[src/rtl/spi_minion_if.sv]
// rtl/spi_minion_if.sv - pin and stream bundle between an SPI master side and spi_minion
interface spi_minion_if #(
  parameter int nbits = 32
);
  logic             cs;
  logic             sclk;
  logic             mosi;
  logic             miso;
  logic             recv_val;
  logic             recv_rdy;
  logic [nbits-1:0] recv_msg;
  logic             send_val;
  logic             send_rdy;
  logic [nbits-1:0] send_msg;
  logic             overflow;
  logic             underflow;

  modport master (
    output cs, sclk, mosi, recv_val, recv_msg, send_rdy,
    input  miso, recv_rdy, send_val, send_msg, overflow, underflow
  );

  modport slave (
    input  cs, sclk, mosi, recv_val, recv_msg, send_rdy,
    output miso, recv_rdy, send_val, send_msg, overflow, underflow
  );
endinterface

[src/rtl/spi_minion.sv]
// rtl/spi_minion.sv - oversampling SPI mode 0 follower with val/rdy word streams
module spi_minion #(
  parameter int nbits = 32
) (
  input  logic         clk,
  input  logic         reset,
  spi_minion_if.slave  bus
);
  localparam int cw = $clog2(nbits + 1);
  localparam logic [cw-1:0] last_bit = cw'(nbits - 1);
  localparam logic [cw-1:0] full_cnt = cw'(nbits);

  typedef enum logic [1:0] {st_idle, st_shift, st_done} state_t;

  state_t state, state_nxt;

  logic cs_s1, cs_sync, cs_prev;
  logic sclk_s1, sclk_sync, sclk_prev;
  logic mosi_s1, mosi_sync;

  logic             full;
  logic [nbits-1:0] tx_buf;
  logic [nbits-1:0] tx_shift;
  logic [nbits-1:0] rx_shift;
  logic [cw-1:0]    bit_cnt;
  logic             send_val_q;
  logic [nbits-1:0] send_msg_q;
  logic             overflow_q;
  logic             underflow_q;

  logic cs_fall, cs_rise, sclk_rise, sclk_fall;
  logic start_frame, rx_bit, tx_bit, word_end, commit;
  logic [nbits-1:0] rx_word;

  // Two-flop synchronisers on the master pins, with a history flop for edge detection
  always_ff @(posedge clk or posedge reset) begin
    if (reset) begin
      cs_s1     <= 1'b1;
      cs_sync   <= 1'b1;
      cs_prev   <= 1'b1;
      sclk_s1   <= 1'b0;
      sclk_sync <= 1'b0;
      sclk_prev <= 1'b0;
      mosi_s1   <= 1'b0;
      mosi_sync <= 1'b0;
    end else begin
      cs_s1     <= bus.cs;
      cs_sync   <= cs_s1;
      cs_prev   <= cs_sync;
      sclk_s1   <= bus.sclk;
      sclk_sync <= sclk_s1;
      sclk_prev <= sclk_sync;
      mosi_s1   <= bus.mosi;
      mosi_sync <= mosi_s1;
    end
  end

  assign cs_fall   = !cs_sync && cs_prev;
  assign cs_rise   = cs_sync && !cs_prev;
  assign sclk_rise = sclk_sync && !sclk_prev;
  assign sclk_fall = !sclk_sync && sclk_prev;

  assign rx_word = {rx_shift[nbits-2:0], mosi_sync};
  // A finished word is only accepted if the output slot is free or being emptied now
  assign commit  = word_end && (!send_val_q || bus.send_rdy);

  // Frame state register
  always_ff @(posedge clk or posedge reset) begin
    if (reset) begin
      state <= st_idle;
    end else begin
      state <= state_nxt;
    end
  end

  // Frame sequencing: decides the next state and which datapath action fires this cycle
  always_comb begin
    state_nxt   = state;
    start_frame = 1'b0;
    rx_bit      = 1'b0;
    tx_bit      = 1'b0;
    word_end    = 1'b0;
    case (state)
      st_idle: begin
        if (cs_fall) begin
          start_frame = 1'b1;
          state_nxt   = st_shift;
        end
      end
      st_shift: begin
        if (cs_rise) begin
          state_nxt = st_idle;
        end else if (sclk_rise) begin
          rx_bit = 1'b1;
          if (bit_cnt == last_bit) begin
            word_end  = 1'b1;
            state_nxt = st_done;
          end
        end else if (sclk_fall && bit_cnt != '0 && bit_cnt != full_cnt) begin
          tx_bit = 1'b1;
        end
      end
      st_done: begin
        if (cs_rise) begin
          state_nxt = st_idle;
        end
      end
      default: state_nxt = st_st_fix();
    endcase
  end

  function automatic state_t st_st_fix();
    return st_idle;
  endfunction

  // Transmit buffer: a frame start consumes it; a new word is accepted only when empty
  always_ff @(posedge clk or posedge reset) begin
    if (reset) begin
      full   <= 1'b0;
      tx_buf <= '0;
    end else if (start_frame && full) begin
      full <= 1'b0;
    end else if (bus.recv_val && !full) begin
      full   <= 1'b1;
      tx_buf <= bus.recv_msg;
    end
  end

  // Serial shifters and bit counter; miso changes on sclk falls after the first bit
  always_ff @(posedge clk or posedge reset) begin
    if (reset) begin
      tx_shift <= '0;
      rx_shift <= '0;
      bit_cnt  <= '0;
    end else begin
      if (start_frame) begin
        tx_shift <= full ? tx_buf : '0;
      end else if (tx_bit) begin
        tx_shift <= tx_shift << 1;
      end
      if (start_frame) begin
        bit_cnt <= '0;
      end else if (rx_bit) begin
        rx_shift <= rx_word;
        bit_cnt  <= bit_cnt + 1'b1;
      end
    end
  end

  // Output word slot and the one-cycle error pulses
  always_ff @(posedge clk or posedge reset) begin
    if (reset) begin
      send_val_q  <= 1'b0;
      send_msg_q  <= '0;
      overflow_q  <= 1'b0;
      underflow_q <= 1'b0;
    end else begin
      if (commit) begin
        send_val_q <= 1'b1;
        send_msg_q <= rx_word;
      end else if (send_val_q && bus.send_rdy) begin
        send_val_q <= 1'b0;
      end
      overflow_q  <= word_end && !commit;
      underflow_q <= start_frame && !full;
    end
  end

  assign bus.miso      = tx_shift[nbits-1];
  assign bus.recv_rdy  = !full;
  assign bus.send_val  = send_val_q;
  assign bus.send_msg  = send_msg_q;
  assign bus.overflow  = overflow_q;
  assign bus.underflow = underflow_q;
endmodule

[src/flat_wrapper.sv]
// flat-port wrapper written by rule: the top's interface ports become plain ports
module spi_minion_flat 
#(
  parameter int nbits = 32
)
  (clk, reset, bus_cs, bus_sclk, bus_mosi, bus_recv_val, bus_recv_msg, bus_send_rdy, bus_miso, bus_recv_rdy, bus_send_val, bus_send_msg, bus_overflow, bus_underflow);
  spi_minion_if #(.nbits(nbits)) bus_i ();
  input  logic clk;
  input  logic reset;
  input wire logic [$bits(bus_i.cs)-1:0] bus_cs;
  input wire logic [$bits(bus_i.sclk)-1:0] bus_sclk;
  input wire logic [$bits(bus_i.mosi)-1:0] bus_mosi;
  input wire logic [$bits(bus_i.recv_val)-1:0] bus_recv_val;
  input wire logic [$bits(bus_i.recv_msg)-1:0] bus_recv_msg;
  input wire logic [$bits(bus_i.send_rdy)-1:0] bus_send_rdy;
  output wire logic [$bits(bus_i.miso)-1:0] bus_miso;
  output wire logic [$bits(bus_i.recv_rdy)-1:0] bus_recv_rdy;
  output wire logic [$bits(bus_i.send_val)-1:0] bus_send_val;
  output wire logic [$bits(bus_i.send_msg)-1:0] bus_send_msg;
  output wire logic [$bits(bus_i.overflow)-1:0] bus_overflow;
  output wire logic [$bits(bus_i.underflow)-1:0] bus_underflow;
  assign bus_i.cs = bus_cs;
  assign bus_i.sclk = bus_sclk;
  assign bus_i.mosi = bus_mosi;
  assign bus_i.recv_val = bus_recv_val;
  assign bus_i.recv_msg = bus_recv_msg;
  assign bus_i.send_rdy = bus_send_rdy;
  assign bus_miso = bus_i.miso;
  assign bus_recv_rdy = bus_i.recv_rdy;
  assign bus_send_val = bus_i.send_val;
  assign bus_send_msg = bus_i.send_msg;
  assign bus_overflow = bus_i.overflow;
  assign bus_underflow = bus_i.underflow;
  spi_minion #(.nbits(nbits)) u_core (.clk(clk), .reset(reset), .bus(bus_i));
endmodule
[config.mk]
export PLATFORM = asap7
export DESIGN_NAME = spi_minion_flat
export DESIGN_NICKNAME = d
export VERILOG_FILES = /design/src/rtl/spi_minion_if.sv /design/src/rtl/spi_minion.sv /design/src/flat_wrapper.sv
export SDC_FILE = /design/constraint.sdc
export NUM_CORES = 1
export LEC_CHECK = 0
export ABC_AREA = 1
export BUFFER_PORTS_ARGS = -buffer_cell BUFx4_ASAP7_75t_R
export CAP_MARGIN = 25
export CELL_PAD_IN_SITES_DETAIL_PLACEMENT = 1
export CELL_PAD_IN_SITES_GLOBAL_PLACEMENT = 2
export CORE_ASPECT_RATIO = 1.1
export CORE_UTILIZATION = 41
export CORNER = BC
export DETAILED_ROUTE_END_ITERATION = 6
export PLACE_DENSITY = 0.91
export SLEW_MARGIN = 15
export SYNTH_ARGS = -nofsm -noshare
export SYNTH_HDL_FRONTEND = slang
export SYNTH_SLANG_ARGS = --single-unit
[constraint.sdc]
# times in ps, capacitances in fF
create_clock -name clk -period 490 [get_ports clk]
set_clock_uncertainty 5 [all_clocks]
set_input_delay 73.5 -clock clk [delete_from_list [all_inputs] [get_ports clk]]
set_output_delay 73.5 -clock clk [all_outputs]
set_load 1 [all_outputs]
==> metrics.md, run 1 <==
| Metric | Value |
|---|---|
| Outcome | `finished, final reports clean` |
| Nets@finish | `just under 1000` |
| Hold/Removal Path Class | `input pin to flip-flop` |
| H-tree depth | `4` |
| Post-CTS setup buffer count | `0` |
| Cell accounting for the most synthesized area | `DFFASRHQNx1` |
| Crit path kind | `flip-flop to flip-flop` |
| Iter 0 DRT Violations | `approximately 150` |
| Seq/Total Area, Yosys | `0.507` |
| Worst Setup End Kind | `flip-flop` |
| Die area | `338 um2` |
| RSZ-0062 raised after global routing | `false` |
| Layout cell share with drive strength beyond 1 | `0.153` |
| M4 wire length | `approximately 120 um` |
| PD cells | `10800 mW/mm2` |
| HPWL Detailed | `between 1000 and 1500 um` |
| Simple-Gate Fraction of Synth Area | `0.245` |
| Initial Utilization | `0.415` |
| Tmin final | `~320 ps` |
| Avg WL per Cell | `roughly 1.8 um` |
| Final core utilization | `0.496` |
| Worst setup margin | `~170 ps` |
| Largest family of logic cells by synthesized area | `simple AND/OR/NAND/NOR gates` |
| Final setup fails | `0` |
| Critical Path AT | `approximately 370 ps` |
| Largest net degree at the start of global routing | `between 60 and 70` |
| Gate Count Post-Synth | `744` |
| Area contributors post-synth | `DFFASRHQNx1 51%, OAI21x1 10%, NAND2x1 10%` |
| Clock Latency Late Sink | `between 60 and 70 ps` |
| CTS Root Cell | `BUFx4` |
| Vias in the first global route | `approximately 6700` |
| Cts hold-fix bufs | `0` |
| Max Cap Viol | `0` |
| Drc violations | `0` |
| First-pass GRT wire length | `between 3000 and 4000 um` |
| Total CTS buffers | `17` |
| Top sig layer | `M5` |
| Wl on M2 | `just under 800 um` |
| Worst Tran Pin Value | `approximately 180 ps` |
| Post-route ant nets | `0` |
| Number of cells after detailed placement | `1060` |
| IO Count | `76` |
| Rel. slew slack | `0.432` |
| Synth warn | `1` |
| CTS tree | `done` |
| Post_cts resized | `0` |
| Drt first pass iters | `4` |
| Fin cells | `1093` |
| Setup tns final | `0 ps` |
| Crit Path Max Fanout | `32` |
| Slew Viols, Final | `0` |
| Vias per cell | `slightly above 6` |
| WL final | `1960 um` |
| Detailed-route via count | `6765` |
| FFs w/ async S/R, synth | `1.00` |
| Core Rows | `63` |
| Power Total | `about 1.4 mW` |
| CP Launch Type | `flip-flop` |
| Clock Sinks | `between 100 and 150` |
| Clock Pin Slew Worst Setup and Hold Paths | `approximately 13 ps` |
| Required time worst endpoint | `540 ps` |
| Post-synthesis adder-cell area fraction | `0` |
| Final GP Congestion | `0.523` |
| DR WL M3 | `between 900 and 1000 um` |
| Die Height | `19.2 um` |
| Longest Clk Path Bufs | `2` |
| Flops & latches, synth | `roughly 150` |
| Port bufs | `between 70 and 80` |
| Core Box Area | `about 260 um2` |
| Period utilisation layout | `0.658` |
| Fin. Hold Viols | `0` |
| P&R area growth vs syn | `19.5%` |
| Leak | `between 60 and 70 nW` |
| Share of the synthesized area in the top cell type | `0.507` |
| Horiz. Die Dim | `17.6 um` |
| Fmax | `3.10 GHz` |
| Post-synthesis compound-gate area fraction | `0.162` |
| VDD IR max | `between 4 and 5 mV` |
| Avg Synthesized Cell Area | `roughly 0.15 um2` |
| GRT Total Usage | `0.0738` |
| GRT overflow | `0` |
| Yosys cell types | `25` |
| Xor/xnor share of the synthesized area | `0.00292` |
| Post-synthesis cell area | `about 110 um2` |
| Pre-CTS WS | `~170 ps` |
| Top FF cell, synth | `DFFASRHQNx1` |
| Antenna cell count | `0` |
## metal layers
metal | global-route usage | up-vias
M7 | 0 | -
M3 | 0.150 | 215
M1 | - | 2565
M2 | 0.170 | 3932
M6 | 0 | 0
M4 | 0.0213 | 53
M5 | 0.0204 | 0
## synth_stat cells (2+ instances only)
master	number
BUFx3	4
NAND2x1	125
BUFx6f	10
BUFx2	26
DFFASRHQNx1	147
AND2x2	5
NOR2x2	3
AND3x1	3
XOR2x2	2
NAND2x2	14
NAND3x1	35
INVx1	118
OAI21x1	97
AOI21x1	3
AO21x1	68
NOR2x1	75
## report_power, final
part           internal [mW]  leakage [nW]  switching, mW
combinational          0.169          41.8          0.239
clock                  0.267          4.88          0.189
sequential             0.473          15.5         0.0756
## sequential cells by signal, indices dropped and copies added (netlist names)
| register | flops |
|---|---|
| u_core.bit_cnt | 6 |
| u_core.bus.overflow | 1 |
| u_core.bus.send_msg | 32 |
| u_core.bus.send_val | 1 |
| u_core.bus.underflow | 1 |
| u_core.cs_prev | 1 |
| u_core.cs_s1 | 1 |
| u_core.cs_sync | 1 |
| u_core.full | 1 |
| u_core.mosi_s1 | 1 |
| u_core.mosi_sync | 1 |
| u_core.rx_shift | 31 |
| u_core.sclk_prev | 1 |
| u_core.sclk_s1 | 1 |
| u_core.sclk_sync | 1 |
| u_core.state | 2 |
| u_core.tx_buf | 32 |
| u_core.tx_shift | 32 |
## kinds of logic after synthesis
kind of cell,after synthesis
other cells,1
simple gates,264
flops,147
compound gates,169
xor+xnor,2
buf+inv,161
## cells in the final DEF (no fill, tap or decap), types with 14 or more instances in the layout
| cell | count |
|---|---|
| NAND3x1 | 35 |
| AO21x1 | 68 |
| OAI21x1 | 97 |
| NAND2x1 | 125 |
| TIEHIx1 | 147 |
| INVx1 | 116 |
| DFFASRHQNx1 | 147 |
| BUFx10 | 18 |
| NOR2x1 | 75 |
| BUFx4 | 76 |
| NAND2x2 | 14 |
## worst max-delay path, cell delays in order (launching register included)
cell and delay, ps:
DFFASRHQNx1 53, NAND2x2 11, BUFx3 43, NOR2x2 42, INVx3 21, OAI21x1 40
BUFx10 36, BUFx6f 19, NAND2x1 14, NAND2x1 7
## layout make-up
type / instances / area [um2]
fill: 1651 / 133
sequential: 147 / 55.7
multi-input combinational: 435 / 45.0
timing repair buffer: 87 / 9.90
tie: 147 / 6.43
inverter: 120 / 5.34
clock buffer: 22 / 4.48
tap: 126 / 3.67
clock inverter: 9 / 0.802
## per-stage QoR
stage / area (um2) / hold WS [ps]
after floorplan: 116 / 25.8
final: 131 / 9.70
after detailed placement: 125 / 26.3
after global placement: 124 / 26.6
after global routing: 131 / 5.95
after CTS: 131 / 4.96
## final timing paths
kind	startpoint	end	slack, ps	cells after the start
setup reg to reg	u_core.state[0]	u_core.tx_shift[30]	167	9
max in group asynchronous	reset	u_core.tx_buf[14]	366	3
hold / removal	bus_mosi	u_core.mosi_s1	10	1
hold reg to reg	u_core.cs_s1	u_core.cs_sync	25	1
setup / recovery	u_core.state[0]	u_core.tx_shift[30]	167	9
min in group asynchronous	reset	u_core.tx_buf[25]	26	2
No activity file was read; power rests on OpenSTA's default activity.
==> inputs of run 2 (changes only) <==
- CORE_UTILIZATION: 41 -> 37
- PLACE_DENSITY: 0.91 -> 0.88
- clock period: 490 -> 265 ps (I/O delays scaled with it)
==> run 2 against run 1 <==
Flip-flop and latch count unchanged; setup slack worse by 130 ps; via count up 3.6%; critical path type unchanged; clock power up 79%.
==> metrics.md, run 2 (synthesis gave the netlist of run 1 again) <==
| Metric | Value |
|---|---|
| Layout cell share with drive strength beyond 1 | `0.213 (+0.0602)` |
| Sw Ratio | `0.378 (+0.0220)` |
| Worst Tran Pin Value | `138 ps (-43.3 ps)` |
| Leak | `65.2 nW (+4.8%)` |
| Critical path, cell by cell | `INVx1 > NOR2x1 > NAND3x2 > NOR2x2 > BUFx6f > NAND3x1 > NAND2x2` |
| PD cells | `18900 mW/mm2 (+76%)` |
| Antenna cell count | `0 (unchanged)` |
| Crit path kind | `flip-flop to flip-flop` |
| Cell internal pwr | `1.61 mW (+76%)` |
| Core Box Area | `292 um2 (+10%)` |
| VDD IR max | `8.80 mV (+91%)` |
| WL final | `2070 um (+6.0%)` |
| H-tree depth | `4 (unchanged)` |
| CTS Root Cell | `BUFx4` |
| Dpl cell area | `126 um2 (+0.74%)` |
| Longest Clk Path Bufs | `2 (unchanged)` |
| Die area | `370 um2 (+9.6%)` |
| Crit Path Max Fanout | `32 (unchanged)` |
| Core Rows | `66 (+4.8%)` |
| Final core utilization | `0.469 (-0.0277)` |
| GRT Total Usage | `0.0703 (-0.00344)` |
| Vias per cell | `5.98 (-3.4%)` |
| Most frequent cells in the layout | `147 x DFFASRHQNx1, 147 x TIEHIx1, 125 x NAND2x1` |
| Nets@finish | `1067 (+7.3%)` |
| Outcome | `finished, final reports clean` |
| Drc violations | `0 (unchanged)` |
| Reg power frac | `0.391 (+0.003)` |
| Layout filler cell count | `1891 (+15%)` |
| Largest net degree at the start of global routing | `49 (-26%)` |
| Slowest stage cell, crit path | `DFFASRHQNx1` |
| Critical Path AT | `279 ps (-94 ps)` |
| Clock Latency Late Sink | `64 ps (+2 ps)` |
| Final setup fails | `0 (unchanged)` |
| R2r startpoint | `u_core.state[1]` |
| Post-CTS setup buffer count | `0 (unchanged)` |
| Worst path max stage delay | `49 ps (-4 ps)` |
| CTS tree | `done` |
| Post-route ant nets | `0 (unchanged)` |
| Period utilisation layout | `0.858 (+0.200)` |
| IO Count | `76 (unchanged)` |
| Max Cap Viol | `0 (unchanged)` |
| Hold/Removal Path Class | `input pin to flip-flop` |
| Final Cell Area | `137 um2 (+4.1%)` |
| Clock power frac | `0.315 (-0.008)` |
| Final GP Congestion | `0.530 (+1.3%)` |
| First-pass GRT wire length | `3430 um (+5.5%)` |
| Post_cts resized | `0 (unchanged)` |
| Hold Startpoint | `bus_recv_msg[17]` |
| Avg WL per Cell | `1.77 um (-1.2%)` |
| RSZ-0062 raised after global routing | `false` |
| Crit path launch | `u_core.state[1]` |
| Cts hold-fix bufs | `50 (+50)` |
| Fmax | `4.40 GHz (+42%)` |
| Drt first pass iters | `3 (-1)` |
| Horiz. Die Dim | `18.4 um (+4.7%)` |
| Crit path max-delay family | `simple AND/OR/NAND/NOR gates` |
| WP buf/inv | `2 (-2)` |
| Die Height | `20.1 um (+4.7%)` |
| Vias in the first global route | `7071 (+5.9%)` |
| Fin. Hold Viols | `0 (unchanged)` |
| CP Launch Type | `flip-flop` |
| Total CTS buffers | `17 (unchanged)` |
| Worst setup margin | `37.5 ps (-130 ps)` |
| GRT overflow | `0 (unchanged)` |
| Required time worst endpoint | `316 ps (-224 ps)` |
| Power Total | `2.58 mW (+83%)` |
| Port bufs | `75 (unchanged)` |
| P&R area growth vs syn | `24.4%` |
| Detailed-route via count | `7010 (+3.6%)` |
| Clock Sinks | `147 (unchanged)` |
| Slew Viols, Final | `0 (unchanged)` |
| Setup tns final | `0 ps (unchanged)` |
| Power share of the combinational group | `0.293 (+0.004)` |
| Tmin final | `227 ps (-95.2 ps)` |
| Pre-CTS WS | `41.7 ps (-127 ps)` |
| Initial Utilization | `0.377 (-0.0385)` |
| Psw | `977 uW (+94%)` |
| HPWL Detailed | `1360 um (+4.3%)` |
| Iter 0 DRT Violations | `97 (-36%)` |
| Clock Pin Slew Worst Setup and Hold Paths | `13 ps (about the same)` |
| Rel. slew slack | `0.568 (+0.135)` |
| Worst Setup End Kind | `flip-flop` |
run 2: changes by cell type in the layout (fill, tap and decap cells not counted), sizes merged:
| cell | change |
|---|---|
| CKINVDC | +3 |
| INV | +2 |
| BUF | +69 |
run 2: power by group through the flow:
| stage | combinational, mW | clock [mW] | sequential (mW) |
|---|---|---|---|
| 2_1_floorplan | 0.666 | 0 | 1.01 |
| 3_3_place_gp | 0.732 | 0 | 1.02 |
| 3_5_place_dp | 0.737 | 0 | 1.03 |
| 4_1_cts | 0.758 | 0.821 | 1.01 |
| 5_1_grt | 0.804 | 0.848 | 1.02 |
| 6_report | 0.757 | 0.815 | 1.01 |
run 2: worst paths after layout:
path | end | slack [ps] | cells past startpoint
hold reg to reg | u_core.cs_sync | 24 | 1
setup reg to reg | u_core.bus.send_msg[4] | 38 | 7
setup / recovery | u_core.bus.send_msg[4] | 38 | 7
min in group asynchronous | u_core.bus.send_msg[14] | 13 | 4
max in group asynchronous | u_core.rx_shift[10] | 168 | 5
hold / removal | u_core.tx_buf[17] | 2 | 3
run 2: cell type report:
type / count / area [um2] / share of cell area
Sequential cell: 147 / 55.7 / 0.408
Multi-Input combinational cell: 435 / 45.0 / 0.329
Timing Repair Buffer: 160 / 14.7 / 0.107
Tie cell: 147 / 6.43 / 0.0470
Inverter: 120 / 5.34 / 0.0390
Tap cell: 132 / 3.85 / 0.0282
Clock buffer: 18 / 3.60 / 0.0263
Clock inverter: 14 / 2.06 / 0.0150
run 2: routing by layer:
layer | wire (um) | part of all wire | global-route usage | vias up
M1 | - | - | - | 2712
M2 | 831 | 0.40 | 0.158 | 4011
M3 | 1070 | 0.51 | 0.147 | 233
M4 | 115 | 0.055 | 0.0180 | 54
M5 | 60 | 0.029 | 0.0203 | 0
M6 | 0 | 0 | 0 | 0
M7 | 0 | 0 | 0 | -
run 2: per-stage QoR:
step | hold slack, ps | cells
4_1_cts | 0.181 | 1159
5_1_grt | -0.103 | 1173
3_5_place_dp | 26.7 | 1077
3_3_place_gp | 26.0 | 1077
6_report | 1.72 | 1173
2_1_floorplan | 24.8 | 890
run 2: worst reg2reg max path: stages (launching register included):
cell and delay [ps]:
DFFASRHQNx1 49, INVx1 15, NOR2x1 24, NAND3x2 41, NOR2x2 16, BUFx6f 31
NAND3x1 34, NAND2x2 7
==> inputs of run 3 (changes only) <==
- CORE_UTILIZATION: 37 -> 41
- PLACE_DENSITY: 0.88 -> 0.91
- clock period: 265 -> 250 ps (I/O delays scaled with it)
==> run 3 against run 2 <==
Non-clock buffer count up 11; final cell count up 0.26%; hold slack worse by 0.15 ps; sequential share of layout area about the same; sequential power up 6%; flip-flop and latch count unchanged.
==> metrics.md, run 3 (synthesis gave the netlist of run 1 again) <==
| Metric | Value |
|---|---|
| WL final | `2010 um (-3.3%)` |
| Drc violations | `0 (unchanged)` |
| Port bufs | `75 (unchanged)` |
| Rel. slew slack | `0.629 (+0.0618)` |
| Crit path kind | `flip-flop to flip-flop` |
| Horiz. Die Dim | `17.6 um (-4.5%)` |
| Die Height | `19.2 um (-4.5%)` |
| Max Cap Viol | `0 (unchanged)` |
| Iter 0 DRT Violations | `139 (+43%)` |
| CTS Root Cell | `BUFx4` |
| Critical Path AT | `269 ps (-10 ps)` |
| Clock Latency Late Sink | `63 ps (about the same)` |
| Largest net degree at the start of global routing | `39 (-20%)` |
| Worst Tran Pin Value | `119 ps (-19.8 ps)` |
| GRT overflow | `0 (unchanged)` |
| Worst Setup End Kind | `flip-flop` |
| Vias in the first global route | `7034 (-0.52%)` |
| First-pass GRT wire length | `3330 um (-2.9%)` |
| Vias per cell | `6.01 (+0.60%)` |
| Layout cell share with drive strength beyond 1 | `0.220 (+0.00674)` |
| Antenna cell count | `0 (unchanged)` |
| Period utilisation layout | `0.871 (+0.0124)` |
| IO Count | `76 (unchanged)` |
| Crit Path Max Fanout | `13 (-59%)` |
| Fmax | `4.59 GHz (+4.5%)` |
| Slew Viols, Final | `0 (unchanged)` |
| HPWL Detailed | `1310 um (-3.8%)` |
| Core Rows | `63 (-4.5%)` |
| Initial Utilization | `0.415 (+0.0385)` |
| GRT Total Usage | `0.0756 (+0.00530)` |
| Tmin final | `218 ps (-9.78 ps)` |
| Drt first pass iters | `4 (+1)` |
| Clock Sinks | `147 (unchanged)` |
| CP Launch Type | `flip-flop` |
| Power Total | `2.74 mW (+5.9%)` |
| Required time worst endpoint | `302 ps (-15 ps)` |
| Post-route ant nets | `0 (unchanged)` |
| Nets@finish | `1078 (+1.0%)` |
| PD cells | `20000 mW/mm2 (+5.8%)` |
| Fin. Hold Viols | `0 (unchanged)` |
| Hold slack final | `1.57 ps (-0.149 ps)` |
| Hold/Removal Path Class | `input pin to asynchronous set/reset pin` |
| Most frequent cells in the layout | `147 x DFFASRHQNx1, 147 x TIEHIx1, 125 x NAND2x1` |
| Total CTS buffers | `17 (unchanged)` |
| Core Box Area | `265 um2 (-9.3%)` |
| Post-CTS setup buffer count | `0 (unchanged)` |
| Setup tns final | `0 ps (unchanged)` |
| Final GP Congestion | `0.527 (-0.55%)` |
| Detailed-route via count | `7070 (+0.86%)` |
| Die area | `338 um2 (-8.8%)` |
| Longest Clk Path Bufs | `2 (unchanged)` |
| H-tree depth | `4 (unchanged)` |
| Clock Pin Slew Worst Setup and Hold Paths | `11 ps (-2 ps)` |
| Final setup fails | `0 (unchanged)` |
| Avg WL per Cell | `1.70 um (-3.6%)` |
| RSZ-0062 raised after global routing | `false` |
| VDD IR max | `9.85 mV (+12%)` |
| P&R area growth vs syn | `24.5% (about the same)` |
| Leak | `65.9 nW (+1.1%)` |
| Outcome | `finished, final reports clean` |
| CTS tree | `done` |
[run 3: final timing paths]
check | start | end | slack [ps] | depth (start not counted)
max in group asynchronous | reset | u_core.bus.send_msg[3] | 154 | 4
worst min register to register | u_core.cs_s1 | u_core.cs_sync | 26 | 1
worst max register to register | u_core.state[1] | u_core.bus.send_msg[9] | 32 | 7
worst min-delay path | reset | u_core.bus.send_msg[13] | 2 | 3
min in group clk | bus_mosi | u_core.mosi_s1 | 9 | 4
worst max-delay path | u_core.state[1] | u_core.bus.send_msg[9] | 32 | 7
[run 3: routing by layer]
layer  routed length (um)  up-vias  GRT usage
M2                    800     4063      0.172
M4                    126       49     0.0234
M7                      0        -          0
M3                   1030      226      0.156
M6                      0        0          0
M1                      -     2732          -
M5                     48        0     0.0193
[run 3: cell type report]
class / count / area [um2]
Clock buffer: 23 / 4.43
Clock inverter: 7 / 0.569
Fill cell: 1760 / 128
Inverter: 120 / 5.34
Multi-Input combinational cell: 435 / 45.0
Sequential cell: 147 / 55.7
Tap cell: 126 / 3.67
Tie cell: 147 / 6.43
Timing Repair Buffer: 171 / 15.6
[run 3: stage by stage]
step	util	std cells	worst slack (ps)	cell area (um2)
6_report	0.517	1176	32.3	137
5_1_grt	0.517	1176	22.4	137
3_3_place_gp	0.478	1072	39.4	126
4_1_cts	0.517	1176	35.6	137
3_5_place_dp	0.478	1072	37.9	126
2_1_floorplan	-	890	12.6	116
[run 3: timing repair]
action,in CTS,in global routing
hold buffers,74,0
endpoints found under the hold margin,65,0
gates resized for setup,0,0
[run 3: worst max-delay path, stage by stage, from the launching register on]
cell and delay (ps):
DFFASRHQNx1 49, INVx1 14, NOR2x1 24, NAND3x2 28, NOR2x2 30, BUFx6f 27
NAND3x1 19, NAND2x2 7
[run 3: where the power goes]
| part | total [mW] | switching (mW) | leakage [nW] | internal [mW] |
|---|---|---|---|---|
| Clock | 0.855 | 0.350 | 4.57 | 0.504 |
| Combinational | 0.808 | 0.475 | 45.8 | 0.333 |
| Sequential | 1.07 | 0.145 | 15.5 | 0.927 |
